--- src/rtl/rf_arb_pkg.sv ---
// Shared definitions for the register-file access arbiter.
//   XLEN       : data word width
//   RADR_W     : register address width
//   STREAK_W   : width of the CPU-win streak counter
//   STREAK_MAX : CPU grants in a row before a waiting monitor read wins
//   rd_state_e : read-port FSM states
package rf_arb_pkg;

  localparam int unsigned XLEN       = 32;
  localparam int unsigned RADR_W     = 5;
  localparam int unsigned STREAK_W   = 2;
  localparam int unsigned STREAK_MAX = 2;

  typedef enum logic [2:0] {
    IDLE  = 3'd0,
    C_RS1 = 3'd1,
    C_RS2 = 3'd2,
    C_FIN = 3'd3,
    M_RD  = 3'd4,
    M_FIN = 3'd5
  } rd_state_e;

endpackage

--- src/rtl/rf_wr_mux.sv ---
// Write-port selector for the register-file RAM.
// Writeback always wins; a monitor write is granted only when writeback is
// idle. Writes to x0 are dropped (ram_wen low) but a monitor write to x0 is
// still granted so that it gets acknowledged.
//   en           : global enable (low forces ram_wen and grant low)
//   wb_*         : writeback write request
//   mon_wr_req   : eligible monitor write request
//   mon_adr/...  : monitor write address and data
//   ram_w*       : RAM write port
//   mon_wr_grant : monitor write issued this cycle
module rf_wr_mux
  import rf_arb_pkg::*;
(
  input  logic              en,
  input  logic              wb_we,
  input  logic [RADR_W-1:0] wb_adr,
  input  logic [XLEN-1:0]   wb_data,
  input  logic              mon_wr_req,
  input  logic [RADR_W-1:0] mon_adr,
  input  logic [XLEN-1:0]   mon_wdata,
  output logic              ram_wen,
  output logic [RADR_W-1:0] ram_wadr,
  output logic [XLEN-1:0]   ram_wdata,
  output logic              mon_wr_grant
);

  always_comb begin
    // NOTE: every output gets a default before any branch, so no path can
    // leave a signal unassigned and infer a latch.
    ram_wen      = 1'b0;
    ram_wadr     = '0;
    ram_wdata    = '0;
    mon_wr_grant = 1'b0;
    if (wb_we) begin
      ram_wadr  = wb_adr;
      ram_wdata = wb_data;
      ram_wen   = en & (wb_adr != '0);
    end else if (mon_wr_req) begin
      mon_wr_grant = en;
      ram_wadr     = mon_adr;
      ram_wdata    = mon_wdata;
      ram_wen      = en & (mon_adr != '0);
    end
  end

endmodule

--- src/rtl/rf_access_arbiter.sv ---
// Arbitrates one synchronous register-file RAM between CPU operand reads,
// writeback writes and a debug monitor (reads and writes).
//   clk, rst_n          : clock, async active-low reset
//   cpu_rd_req/rs*_adr  : operand read request; cpu_rd_done pulses with
//                         rs1_data/rs2_data valid
//   wb_we/wb_adr/wb_data: writeback write (highest priority)
//   mon_*               : monitor request; mon_ack pulses when done,
//                         mon_rdata valid for reads
//   ram_*               : RAM ports (read data one cycle after address)
module rf_access_arbiter
  import rf_arb_pkg::*;
(
  input  logic              clk,
  input  logic              rst_n,
  input  logic              cpu_rd_req,
  input  logic [RADR_W-1:0] cpu_rs1_adr,
  input  logic [RADR_W-1:0] cpu_rs2_adr,
  output logic              cpu_rd_done,
  output logic [XLEN-1:0]   rs1_data,
  output logic [XLEN-1:0]   rs2_data,
  input  logic              wb_we,
  input  logic [RADR_W-1:0] wb_adr,
  input  logic [XLEN-1:0]   wb_data,
  input  logic              mon_req,
  input  logic              mon_we,
  input  logic [RADR_W-1:0] mon_adr,
  input  logic [XLEN-1:0]   mon_wdata,
  output logic              mon_ack,
  output logic [XLEN-1:0]   mon_rdata,
  output logic [RADR_W-1:0] ram_radr,
  input  logic [XLEN-1:0]   ram_rdata,
  output logic [RADR_W-1:0] ram_wadr,
  output logic [XLEN-1:0]   ram_wdata,
  output logic              ram_wen
);

  rd_state_e           state_q, state_d;
  logic [RADR_W-1:0]   rs1_q, rs2_q, madr_q;
  logic [STREAK_W-1:0] streak_q;
  logic                byp_hit_q;
  logic [XLEN-1:0]     byp_data_q;
  logic [XLEN-1:0]     cap_data;
  logic                cpu_grant, mon_rd_grant;
  logic                mon_rd_pend, mon_wr_req, mon_wr_grant;

  assign mon_rd_pend = mon_req & ~mon_we;

  // Monitor writes stay off the cycle where any ack pulses, and wait out a
  // monitor read so the two kinds of ack can never land together.
  assign mon_wr_req = mon_req & mon_we & ~mon_ack &
                      (state_q != M_RD) & (state_q != M_FIN);

  rf_wr_mux u_wr_mux (
    .en           (rst_n),
    .wb_we        (wb_we),
    .wb_adr       (wb_adr),
    .wb_data      (wb_data),
    .mon_wr_req   (mon_wr_req),
    .mon_adr      (mon_adr),
    .mon_wdata    (mon_wdata),
    .ram_wen      (ram_wen),
    .ram_wadr     (ram_wadr),
    .ram_wdata    (ram_wdata),
    .mon_wr_grant (mon_wr_grant)
  );

  always_comb begin
    state_d      = state_q;
    cpu_grant    = 1'b0;
    mon_rd_grant = 1'b0;
    ram_radr     = '0;
    case (state_q)
      IDLE: begin
        // CPU wins ties until it has won STREAK_MAX times over a waiting
        // monitor read.
        if (cpu_rd_req &&
            !(mon_rd_pend && streak_q == STREAK_W'(STREAK_MAX))) begin
          cpu_grant = 1'b1;
          state_d   = C_RS1;
        end else if (mon_rd_pend) begin
          mon_rd_grant = 1'b1;
          state_d      = M_RD;
        end
      end
      C_RS1: begin
        ram_radr = rs1_q;
        state_d  = C_RS2;
      end
      C_RS2: begin
        ram_radr = rs2_q;
        state_d  = C_FIN;
      end
      C_FIN:   state_d = IDLE;
      M_RD: begin
        ram_radr = madr_q;
        state_d  = M_FIN;
      end
      M_FIN:   state_d = IDLE;
      default: state_d = IDLE;
    endcase
  end

  // Data for the word addressed last cycle: x0 reads as zero, and a write to
  // the same register in the address cycle overrides the stale RAM word.
  assign cap_data = byp_hit_q ? byp_data_q : ram_rdata;

  always_ff @(posedge clk or negedge rst_n) begin
    if (!rst_n) begin
      state_q     <= IDLE;
      streak_q    <= '0;
      rs1_q       <= '0;
      rs2_q       <= '0;
      madr_q      <= '0;
      byp_hit_q   <= 1'b0;
      byp_data_q  <= '0;
      rs1_data    <= '0;
      rs2_data    <= '0;
      mon_rdata   <= '0;
      cpu_rd_done <= 1'b0;
      mon_ack     <= 1'b0;
    end else begin
      // NOTE: non-blocking assignments here so every register samples the
      // pre-edge values, independent of statement order.
      state_q <= state_d;

      if (mon_rd_grant || !mon_rd_pend) streak_q <= '0;
      else if (cpu_grant)               streak_q <= streak_q + STREAK_W'(1);

      if (cpu_grant) begin
        rs1_q <= cpu_rs1_adr;
        rs2_q <= cpu_rs2_adr;
      end
      if (mon_rd_grant) madr_q <= mon_adr;

      byp_hit_q  <= (ram_radr == '0) | (ram_wen & (ram_wadr == ram_radr));
      byp_data_q <= (ram_radr == '0) ? '0 : ram_wdata;

      if (state_q == C_RS2) rs1_data  <= cap_data;
      if (state_q == C_FIN) rs2_data  <= cap_data;
      if (state_q == M_FIN) mon_rdata <= cap_data;

      cpu_rd_done <= (state_q == C_FIN);
      mon_ack     <= (state_q == M_FIN) | mon_wr_grant;
    end
  end

endmodule

--- config.mk ---
export PLATFORM = asap7
export DESIGN_NAME = rf_access_arbiter
export DESIGN_NICKNAME = d
export VERILOG_FILES = /design/src/rtl/rf_arb_pkg.sv /design/src/rtl/rf_wr_mux.sv /design/src/rtl/rf_access_arbiter.sv
export SDC_FILE = /design/constraint.sdc
export NUM_CORES = 1
export LEC_CHECK = 0
export BUFFER_PORTS_ARGS = -buffer_cell BUFx2_ASAP7_75t_R
export CAP_MARGIN = 30
export CORE_MARGIN = 0.75
export CORE_UTILIZATION = 59
export CORNER = WC
export CTS_BUF_LIST = BUFx8_ASAP7_75t_R
export DETAILED_ROUTE_END_ITERATION = 6
export GPL_TIMING_DRIVEN = 0
export PLACE_DENSITY = 0.9
export SYNTH_ARGS = -nofsm -noshare
export SYNTH_HDL_FRONTEND = slang
export SYNTH_HIERARCHICAL = 1
export SYNTH_MINIMUM_KEEP_SIZE = 0
export SYNTH_SLANG_ARGS = --single-unit
--- constraint.sdc ---
# times in ps, capacitances in fF
create_clock -name clk -period 1310 [get_ports clk]
set_input_delay 262 -clock clk [delete_from_list [all_inputs] [get_ports clk]]
set_output_delay 262 -clock clk [all_outputs]
set_load 2 [all_outputs]
======== Word level (Yosys, flattened, before mapping) ========
Index checks and enable logic that the tools add are counted.
storage, ports and cells
  bits in latches ......................... 0
  bits in writable memories ............... 0
  word-level logic and storage cells ...... 66
  memories kept ........................... 0
  output and inout port bits .............. 141
  input port bits ......................... 122
  bits in registers ....................... 151
  ROM bits ................................ 0
cells by class
  multipliers ............................. 0
  shift operators ......................... 0
  $lt $le $gt $ge ......................... 0
  muxes and demuxes ....................... 21
  bitwise logic cells ..................... 12
  $add $sub $neg .......................... 1
  equality and inequality tests ........... 10
  reductions and logical operators ........ 10
  divide/modulo/power cells ............... 0
operators with widths
  kind                                                  count
  2-to-1 mux 32 bit                                     4
  case mux 5 bit (3 select lines)                       1
  case mux 3 bit (4 select lines)                       1
  2-to-1 mux 5 bit                                      2
  nonzero test 5 bit                                    2
  2-to-1 mux 1 bit                                      9
  != test 3 bit (second input constant)                 3
  AND 1 bit                                             8
  equality test 3 x 2 -> 1 bit (second input constant)  2
  equality test 3 bit (second input constant)           2
  2-to-1 mux 3 bit                                      2
  equality test 5 bit                                   1
  zero test 5 bit                                       1
  2-to-1 mux 2 bit                                      2
  equality test 3 x 1 -> 1 bit (second input constant)  1
  zero test 3 bit                                       1
  adder 2 x 1 -> 2 bit (second input constant)          1
  equality test 2 bit (second input constant)           1
  logical AND 1 bit                                     2
  zero test 1 bit                                       2
  NOT 1 bit                                             2
  OR 1 bit                                              2
  nonzero test 2 bit                                    1
  logical OR 1 bit                                      1

======== Longest topological paths before layout ========
Gate-level depths: netlist (run 1).
  depth after elaboration ................. 9
  mapped depth ............................ 12
  gate-level depth less buffers ........... 9

======== Cells and area by module ========
Netlist (run 1), hierarchy kept.
modules (own cells, without submodules)
  module             seq. area each (µm²)  area an instance (µm²)  cells an instance  times used
  rf_access_arbiter  57.241                106.259                 718                1
  rf_wr_mux          0.000                 6.678                   51                 1

======== Least setup slack after synthesis (run 1) ========
Ideal clock, no wire load.
  kind .................................... input -> output
  from .................................... input port mon_we
  to ...................................... output port ram_wadr[3]
  stages .................................. 4
  setup slack ............................. 611.9 ps
  path buffers ............................ 1
  arrival time ............................ 436.1 ps
  required time ........................... 1048.0 ps
  cell sequence ........................... AND4x1 > AND2x4 > BUFx3 > AO22x2
between the ends
  cells in the longest elaborated chain, start to end .. 6
RTL lines
  what                     RTL line                 text
  start, declared          rf_access_arbiter.sv:25  input logic mon_we,
  AND 1 bit (3 in series)  rf_access_arbiter.sv:50  assign mon_wr_req = mon_req & mon_we & ~mon_ack &
  AND 1 bit                rf_access_arbiter.sv:51  (state_q != M_RD) & (state_q != M_FIN);
  2-to-1 mux 5 bit         rf_wr_mux.sv:38          end else if (mon_wr_req) begin
  2-to-1 mux 5 bit         rf_wr_mux.sv:34          if (wb_we) begin
  end, declared            rf_access_arbiter.sv:32  output logic [RADR_W-1:0] ram_wadr,
No other way between the ends.

======== Worst setup path after layout (run 1) ========
  from .................................... input port rst_n
  to ...................................... output port ram_wen
between the ends
  cells in the longest elaborated chain, start to end .. 3
  elaborated cells between the ends (all ways) .. 4
  classes of those cells .................. mux: 2; bitwise: 2
RTL lines
  what                RTL line                 text
  start, declared     rf_access_arbiter.sv:14  input logic rst_n,
  AND 1 bit           rf_wr_mux.sv:42          ram_wen = en & (mon_adr != '0);
  2-to-1 mux 1 bit    rf_wr_mux.sv:38
  2-to-1 mux 1 bit *  rf_wr_mux.sv:34
  end, declared       rf_access_arbiter.sv:34  output logic ram_wen
Every way passes the cells marked *; elsewhere a longest branch is shown, timed or not.

==> flow_metrics.py, run 1 <==
metrics = {
    "power": {
        "p_per_area_mw_per_mm2": 4290,
        "peakVddDrop_uv": 1660,
        "p_int_mw": 0.388,
        "p_sw_mw": 0.243,
        "swShare": 0.384,
        "p_clk_frac": 0.136,
        "pwr-share-seq": 0.337,
        "power_frac_comb": 0.527,
        "p_leak_nw": 1430,
    },
    "flow_run": {
        "cap_viol_max_count": 0,
    },
    "layout": {
        "post-route-util": 0.776,
        "area_growth_pct": 30.8,
        "drive_above_1_share": 0.412,
        "final_cell_mix": "BUFx2 (299), DFFASRHQNx1 (151), TIEHIx1 (151)",
        "layout_commonest_cell": "BUFx2",
        "n_antenna_cell": 0,
        "nets": 1323,
        "final_area_um2": 148,
    },
    "cts": {
        "clock_latency_ps": 90,
        "cts_root_buffer": "BUFx8",
        "cts_max_level": 4,
        "cts_tree": "built",
        "clock_sinks": 151,
        "cts.clk_slew.worst_paths_ps": 25,
        "cts_buffers": 17,
        "clk_path_buf_depth": 2,
        "cts_setup_buffers": 0,
        "ctsResizeCount": 0,
        "cts_hold_buf": 0,
    },
    "worst_setup_path": {
        "path_max_fanout": 59,
        "crit_path_start": "rst_n",
        "required_ps": 1048,
        "worst_setup_path_start_kind": "input port",
        "reg2regPathDepth": 9,
        "crit_type": "in2out",
        "reg2reg_slack_ps": 725,
        "timing.rr.start": "state_q[1]$_DFFE_PN0P_",
        "crit_path_end": "ram_wen",
        "end_kind": "primary output",
        "r2r_end": "byp_hit_q$_DFF_PN0_",
        "worstPathArrival_ps": 613,
    },
    "synthesis": {
        "synth.yosys.seq_area_share": 0.507,
        "yosysUniqueCellTypes": 37,
        "yosysTopAreaCell": "DFFASRHQNx1",
        "synth_area_per_cell_um2": 0.147,
        "yosysTopAreaCellShare": 0.507,
        "synth-seq-cells": 151,
        "ys.flop_type": "DFFASRHQNx1",
        "synth_area_leaders": "DFFASRHQNx1 (51%), AO21x1 (7.1%), NOR2x1 (6.7%), INVx1 (4.8%), OA21x2 (4.8%)",
        "synth_warnings": 33,
        "async_flop_share": 1.00,
        "netlist_instances": 769,
        "synthesis.area_um2": 113,
    },
    "routing": {
        "drt_wl_total_um": 2610,
        "drtAntennaViolNets": 0,
        "wl_m2_um": 801,
        "vias_per_cell": 6.60,
        "wl_per_cell_um": 1.98,
        "firstDrtPassIters": 3,
        "num_vias": 8683,
        "route.m4.wl_um": 319,
        "dr_wl_m3_um": 1330,
        "drt_iter0_drc": 324,
        "drc": 0,
    },
    "placed_design": {
        "io_buffers": 261,
        "dpl-instance-area_um2": 142,
        "globalplace.congestion": 0.572,
        "pre_cts_ws_ps": 470,
        "dp_hpwl_um": 2070,
    },
    "floorplanning": {
        "pin_count": 263,
        "die_h_um": 15.3,
        "num_rows": 51,
        "start_util": 0.593,
        "dieArea_um2": 235,
        "core_area_um2": 190,
        "die_w_um": 15.3,
    },
    "timing": {
        "worst_hold_slack_ps": 106,
        "finalSetupViolCount": 0,
        "achievable-frequency_mhz": 1140,
        "slew_headroom": 0.606,
        "clock_skew_ps": 6.39,
        "grt_setup_unrepaired": "no",
        "min_period_ps": 875,
        "worst_pin_slew_ps": 126,
        "hold_viol_final": 0,
        "finalCritPeriodShare": 0.668,
        "tns_ps": 0,
        "slew_violations": 0,
        "fin_ws_ps": 435,
    },
    "global_route": {
        "track_usage": 0.135,
        "grt_overflow": 0,
        "grt_max_degree": 60,
        "grt_pass1_wl_um": 3990,
        "grt_pass1_vias": 8104,
    },
    "run_status": {
        "status": "completed",
    },
    "hold_path": {
        "hold_path_class": "reg2reg",
    },
}
[stage by stage]
stage | instances | power [mW]
final | 1316 | 0.633
after global routing | 1316 | 0.653
after CTS | 1316 | 0.632
after detailed placement | 1284 | 0.547
after global placement | 1282 | 0.541
after floorplan | 919 | 0.465
[area by class of cell]
| class | instances | area (um2) |
|---|---|---|
| clock buffer | 18 | 3.15 |
| buffer | 52 | 5.18 |
| clock inverter | 14 | 2.07 |
| tie | 151 | 6.60 |
| multi-input combinational | 434 | 44.6 |
| sequential | 151 | 57.2 |
| fill | 963 | 42.7 |
| timing repair buffer | 263 | 20.0 |
| tap | 102 | 2.97 |
| inverter | 131 | 5.89 |
[registers in the layout (all words and copies together), names as in the netlist, 2 cells and up]
name        flops
byp_data_q     32
state_q         3
rs1_data       32
mon_rdata      32
madr_q          5
rs2_q           5
rs1_q           5
streak_q        2
rs2_data       32
[worst max-delay path, stage by stage]
cell	delay (ps)
BUFx6f	46
BUFx24	67
BUFx24	63
AO32x1	63
BUFx3	30
BUFx2	33
[cell usage after synthesis (8+ instances only)]
library cell,count
DFFASRHQNx1,151
AND3x1,14
INVx1,124
AND2x4,31
NOR2x1,86
NAND2x1,56
AND4x1,11
OA21x2,53
AO21x1,92
BUFx2,39
AO22x2,30
OR3x1,8
[kinds of logic after synthesis]
family,after synthesis,share of synthesized area
xor gates and xnor gates,2,0.00284
other,1,0.000387
and+or+nand+nor,239,0.209
DFF,151,0.507
buffers and inverters,183,0.0980
AOI/OAI and AO/OA,193,0.183
[power by group through the flow]
stage	registers (mW)	clock network [mW]	logic [mW]
6_report	0.214	0.0861	0.333
3_5_place_dp	0.215	0	0.332
2_1_floorplan	0.210	0	0.255
5_1_grt	0.216	0.0898	0.347
4_1_cts	0.213	0.0860	0.333
3_3_place_gp	0.215	0	0.326
[layer usage]
metal | global-route usage | part of all wire
M6 | 0 | 0
M4 | 0.0313 | 0.12
M3 | 0.287 | 0.51
M2 | 0.293 | 0.31
M7 | 0 | 0
M5 | 0.0510 | 0.062
[worst min-delay path by stage]
stage	slack [ps]	cells past startpoint	startpoint	end
after global routing	109	2	mon_rdata[29]$_DFFE_PN0P_	mon_rdata[29]$_DFFE_PN0P_
after floorplan	99	2	rs2_q[0]$_DFFE_PN0P_	rs2_q[0]$_DFFE_PN0P_
after detailed placement	106	2	rs2_data[30]$_DFFE_PN0P_	rs2_data[30]$_DFFE_PN0P_
after CTS	106	2	rs2_data[30]$_DFFE_PN0P_	rs2_data[30]$_DFFE_PN0P_
after global placement	104	2	madr_q[0]$_DFFE_PN0P_	madr_q[0]$_DFFE_PN0P_
final	106	2	rs2_data[30]$_DFFE_PN0P_	rs2_data[30]$_DFFE_PN0P_
(Power assumes the default switching activity.)
==> run 2, diff against run 1 <==
--- a/config.mk
+++ b/config.mk
@@ -8,12 +8,12 @@
 export BUFFER_PORTS_ARGS = -buffer_cell BUFx2_ASAP7_75t_R
 export CAP_MARGIN = 30
 export CORE_MARGIN = 0.75
-export CORE_UTILIZATION = 59
+export CORE_UTILIZATION = 49
 export CORNER = WC
 export CTS_BUF_LIST = BUFx8_ASAP7_75t_R
 export DETAILED_ROUTE_END_ITERATION = 6
 export GPL_TIMING_DRIVEN = 0
-export PLACE_DENSITY = 0.9
+export PLACE_DENSITY = 0.8
 export SYNTH_ARGS = -nofsm -noshare
 export SYNTH_HDL_FRONTEND = slang
 export SYNTH_HIERARCHICAL = 1
==> constraint.sdc (replaced) <==
# times in ps, capacitances in fF
create_clock -name clk -period 750 [get_ports clk]
set_input_delay 150 -clock clk [delete_from_list [all_inputs] [get_ports clk]]
set_output_delay 150 -clock clk [all_outputs]
set_load 2 [all_outputs]
==> flow_metrics.py, run 2 (same netlist as run 1, synthesis figures left out) <==
metrics = {
    "global_route": {
        "grt_overflow": 0,
        "track_usage": 0.114,
        "use_m2": 0.245,
        "grt_pass1_wl_um": 4070,
        "grt_max_degree": 59,
        "grtUsagem3": 0.236,
        "grt_pass1_vias": 8321,
        "grt.busiest_layer": "M2",
        "use_m4": 0.0354,
    },
    "floorplanning": {
        "start_util": 0.492,
        "pin_count": 263,
        "die_w_um": 16.7,
        "core_area_um2": 229,
        "dieArea_um2": 278,
        "num_rows": 56,
        "die_h_um": 16.7,
    },
    "worst_setup_path": {
        "r2r_end": "byp_hit_q$_DFF_PN0_",
        "end_kind": "primary output",
        "reg2reg_slack_ps": 164,
        "crit_type": "reg2out",
        "worstPathArrival_ps": 558,
        "timing.rr.start": "state_q[1]$_DFFE_PN0P_",
        "reg2regPathDepth": 9,
        "worst_setup_path_start_kind": "flop",
        "required_ps": 600,
        "path_max_fanout": 10,
    },
    "cts": {
        "cts_buffers": 17,
        "cts_tree": "built",
        "clk_path_buf_depth": 2,
        "clock_latency_ps": 93,
        "cts.clk_slew.worst_paths_ps": 30,
        "ctsResizeCount": 0,
        "cts_max_level": 4,
        "cts_setup_buffers": 0,
        "clock_sinks": 151,
        "cts_root_buffer": "BUFx8",
        "cts_hold_buf": 0,
    },
    "power": {
        "pwr-share-seq": 0.334,
        "swShare": 0.387,
        "p_clk_frac": 0.146,
        "peakVddDrop_uv": 2800,
        "power_frac_comb": 0.521,
        "p_sw_mw": 0.431,
        "p_leak_nw": 1450,
        "power_mw": 1.11,
        "p_per_area_mw_per_mm2": 7440,
        "p_int_mw": 0.682,
    },
    "flow_run": {
        "cap_viol_max_count": 0,
    },
    "routing": {
        "drc": 0,
        "wl_per_cell_um": 1.98,
        "drt_wl_total_um": 2620,
        "drtAntennaViolNets": 0,
        "drt_iter0_drc": 257,
        "num_vias": 8609,
        "firstDrtPassIters": 4,
        "vias_per_cell": 6.49,
    },
    "timing": {
        "grt_setup_unrepaired": "no",
        "slew_headroom": 0.591,
        "slew_violations": 0,
        "tns_ps": 0,
        "finalCritPeriodShare": 0.944,
        "clock_skew_ps": 7.34,
        "hold_viol_final": 0,
        "worst_pin_slew_ps": 131,
        "min_period_ps": 708,
        "achievable-frequency_mhz": 1410,
        "finalSetupViolCount": 0,
    },
    "placed_design": {
        "globalplace.congestion": 0.558,
        "io_buffers": 261,
        "placed_cells": 1295,
        "dp_hpwl_um": 2090,
    },
    "layout": {
        "instances_no_fill": 1327,
        "area_growth_pct": 32.7,
        "fillers": 1194,
        "n_antenna_cell": 0,
        "post-route-util": 0.653,
        "layout_commonest_cell": "BUFx2",
        "drive_above_1_share": 0.412,
        "nets": 1324,
        "final_cell_mix": "BUFx2 (299), DFFASRHQNx1 (151), TIEHIx1 (151)",
    },
    "run_status": {
        "status": "completed",
    },
    "hold_path": {
        "hold_path_class": "in2async",
    },
}
## run 2: changes by cell type in the layout (fill, tap and decap cells not counted)
cell,previous run,this run
INVx6,5,4
INVx4,5,3
CKINVDCx6p67,2,5
BUFx24,2,3
CKINVDCx8,0,3
INVx2,6,5
INVx3,2,0
## run 2: how the worst max path moves through the flow
| stage | startpoint | endpoint | slack [ps] | cells past startpoint |
|---|---|---|---|---|
| after global routing | state_q[1]$_DFFE_PN0P_ | ram_wadr[3] | 19 | 7 |
| final | state_q[1]$_DFFE_PN0P_ | ram_wadr[3] | 42 | 7 |
| after floorplan | state_q[1]$_DFFE_PN0P_ | byp_hit_q$_DFF_PN0_ | 206 | 9 |
| after global placement | rst_n | ram_wen | -244 | 5 |
| after detailed placement | rst_n | ram_wen | 88 | 8 |
| after CTS | state_q[1]$_DFFE_PN0P_ | ram_wadr[3] | 41 | 7 |
## run 2: final cells by class
cell class	instances	area, um2	share of cell area
inverter	131	5.89	0.0393
tap	112	3.27	0.0218
clock buffer	18	3.15	0.0210
sequential	151	57.2	0.382
clock inverter	14	3.59	0.0239
multi-input combinational	434	44.6	0.297
buffer	52	5.18	0.0345
timing repair buffer	264	20.4	0.136
tie	151	6.60	0.0441
## run 2: layer usage
metal  up-vias  wire length (um)  share of wire
M1        3182                 -              -
M2        4573               867           0.33
M3         651              1300           0.49
M4         203               292           0.11
M5           0               166          0.063
M6           0                 0              0
M7           -                 0              0
## run 2: stage by stage
stage | area, um2 | worst slack (ps) | hold slack, ps
after floorplan | 119 | 206 | 99.5
after CTS | 150 | 40.9 | 74.1
after detailed placement | 143 | 88.4 | 104
final | 150 | 42.1 | 71.2
after global routing | 150 | 19.1 | 66.4
after global placement | 142 | -244 | 104
## run 2: critical path: stages, from the launching register on
cell,delay (ps)
DFFASRHQNx1,141
BUFx6f,56
NAND2x1,28
AND4x1,61
AND2x4,46
BUFx3,45
AO22x2,48
BUFx2,37
## run 2: power groups by stage
| stage | Clock, mW | Combinational (mW) | Sequential, mW |
|---|---|---|---|
| after floorplan | 0 | 0.445 | 0.366 |
| after global placement | 0 | 0.572 | 0.375 |
| after detailed placement | 0 | 0.580 | 0.375 |
| after CTS | 0.162 | 0.582 | 0.372 |
| after global routing | 0.169 | 0.607 | 0.377 |
| final | 0.162 | 0.580 | 0.372 |
==> run 3, diff against run 2 <==
--- a/config.mk
+++ b/config.mk
@@ -7,13 +7,16 @@
 export LEC_CHECK = 0
 export BUFFER_PORTS_ARGS = -buffer_cell BUFx2_ASAP7_75t_R
 export CAP_MARGIN = 30
+export CELL_PAD_IN_SITES_DETAIL_PLACEMENT = 1
+export CELL_PAD_IN_SITES_GLOBAL_PLACEMENT = 1
+export CORE_ASPECT_RATIO = 0.9
 export CORE_MARGIN = 0.75
-export CORE_UTILIZATION = 49
+export CORE_UTILIZATION = 38
 export CORNER = WC
 export CTS_BUF_LIST = BUFx8_ASAP7_75t_R
 export DETAILED_ROUTE_END_ITERATION = 6
 export GPL_TIMING_DRIVEN = 0
-export PLACE_DENSITY = 0.8
+export PLACE_DENSITY_LB_ADDON = 0.1
 export SYNTH_ARGS = -nofsm -noshare
 export SYNTH_HDL_FRONTEND = slang
 export SYNTH_HIERARCHICAL = 1
==> flow_metrics.py, run 3 (same netlist as run 1, synthesis figures left out) <==
metrics = {
    "routing": {
        "vias_per_cell": 6.40,
        "drc": 0,
        "wl_per_cell_um": 2.23,
        "drtAntennaViolNets": 0,
        "firstDrtPassIters": 4,
        "route.m4.wl_um": 276,
        "num_vias": 8543,
        "dr_wl_m3_um": 1380,
        "drt_iter0_drc": 109,
        "wl_m2_um": 1200,
        "drt_wl_total_um": 2970,
    },
    "placed_design": {
        "globalplace.congestion": 0.559,
        "dpl-instance-area_um2": 143,
        "io_buffers": 261,
        "dp_hpwl_um": 2300,
        "placed_cells": 1302,
    },
    "cts": {
        "cts.clk_slew.worst_paths_ps": 30,
        "ctsResizeCount": 0,
        "cts_setup_buffers": 0,
        "cts_buffers": 17,
        "cts_max_level": 4,
        "clock_latency_ps": 93,
        "clock_sinks": 151,
        "cts_tree": "built",
        "cts_hold_buf": 0,
        "cts_root_buffer": "BUFx8",
        "clk_path_buf_depth": 2,
    },
    "global_route": {
        "grt_overflow": 0,
        "grtUsagem3": 0.206,
        "grt_pass1_wl_um": 4550,
        "grt_pass1_vias": 8500,
        "use_m4": 0.0355,
        "use_m2": 0.239,
        "grt.busiest_layer": "M2",
        "grt_max_degree": 55,
        "track_usage": 0.104,
    },
    "floorplanning": {
        "die_h_um": 17.9,
        "num_rows": 60,
        "dieArea_um2": 351,
        "die_w_um": 19.7,
        "start_util": 0.384,
        "pin_count": 263,
        "core_area_um2": 294,
    },
    "layout": {
        "post-route-util": 0.505,
        "fillers": 2085,
        "final_area_um2": 149,
        "nets": 1323,
        "area_growth_pct": 31.5,
        "drive_above_1_share": 0.411,
        "instances_no_fill": 1334,
        "final_cell_mix": "BUFx2 (299), DFFASRHQNx1 (151), TIEHIx1 (151)",
        "multi_input_area_um2": 44.6,
        "n_antenna_cell": 0,
        "regArea_um2": 57.2,
        "layout_commonest_cell": "BUFx2",
    },
    "timing": {
        "hold_viol_final": 0,
        "finalCritPeriodShare": 0.933,
        "min_period_ps": 699,
        "slew_violations": 0,
        "worst_hold_slack_ps": 58.0,
        "achievable-frequency_mhz": 1430,
        "worst_pin_slew_ps": 153,
        "grt_setup_unrepaired": "no",
        "slew_headroom": 0.523,
        "finalSetupViolCount": 0,
        "clock_skew_ps": 8.09,
    },
    "power": {
        "peakVddDrop_uv": 1860,
        "power_frac_comb": 0.527,
        "power_mw": 1.11,
        "p_int_mw": 0.677,
        "p_per_area_mw_per_mm2": 7490,
        "p_sw_mw": 0.434,
        "p_clk_frac": 0.141,
        "swShare": 0.390,
        "p_leak_nw": 1440,
        "pwr-share-seq": 0.333,
    },
    "worst_setup_path": {
        "crit_chain": "BUFx6f, NAND2x1, AND4x1, AND2x4, BUFx3, AO22x2, BUFx2",
        "reg2reg_slack_ps": 166,
        "worst_setup_path_start_kind": "flop",
        "worstPathArrival_ps": 549,
        "required_ps": 600,
        "crit_type": "reg2out",
        "slowest_stage": "DFFASRHQNx1",
        "max_stage_delay_ps": 138,
        "end_kind": "primary output",
        "path_max_fanout": 10,
    },
    "run_status": {
        "status": "completed",
    },
    "hold_path": {
        "hold_path_class": "in2async",
    },
    "flow_run": {
        "cap_viol_max_count": 0,
    },
}
run 3: metrics by stage:
step                      setup TNS [ps]  setup slack (ps)
final                                  0              50.5
after global placement              -551              -265
after CTS                              0              44.9
after floorplan                        0               206
after detailed placement               0               148
after global routing                   0              29.5
run 3: final timing paths:
kind                                   startpoint  cells after the start                        to
min reg2reg                  rs2_q[0]$_DFFE_PN0P_                      2      rs2_q[0]$_DFFE_PN0P_
max in group asynchronous                   rst_n                      2  byp_data_q[15]$_DFF_PN0_
min                                         rst_n                      1      rs1_q[3]$_DFFE_PN0P_
max reg2reg                state_q[1]$_DFFE_PN0P_                      9       byp_hit_q$_DFF_PN0_
min in group clk                   cpu_rs1_adr[0]                      2      rs1_q[0]$_DFFE_PN0P_
max                        state_q[1]$_DFFE_PN0P_                      7             ram_wdata[21]
run 3: area by class of cell:
cell class              instances  area share
multi-input cells             434       0.300
clock inverters                15      0.0171
flip-flops and latches        151       0.385
repair buffers                263       0.135
well taps                     120      0.0236
clock buffers                  17      0.0200
plain buffers                  52      0.0349
inverters                     131      0.0397
tie cells                     151      0.0445
run 3: worst max-delay path: cells and delay by family, from the launching register on:
kind	cells	cell delay (ps)
AO/OA/AOI/OAI	1	45
buffers and inverters	3	138
flip-flops	1	138
AND/OR/NAND/NOR	3	133
run 3: per-layer routing:
layer / vias to the layer above / part of all wire
M2: 4698 / 0.40
M7: - / 0
M4: 155 / 0.093
M5: 0 / 0.041
M3: 510 / 0.46
M1: 3180 / -
M6: 0 / 0
run 3: power groups by stage:
stage,clock network [mW],logic (mW),registers (mW)
after floorplan,0,0.445,0.366
after global placement,0,0.586,0.375
after detailed placement,0,0.591,0.375
after CTS,0.158,0.593,0.371
after global routing,0.163,0.620,0.376
final,0.156,0.586,0.370
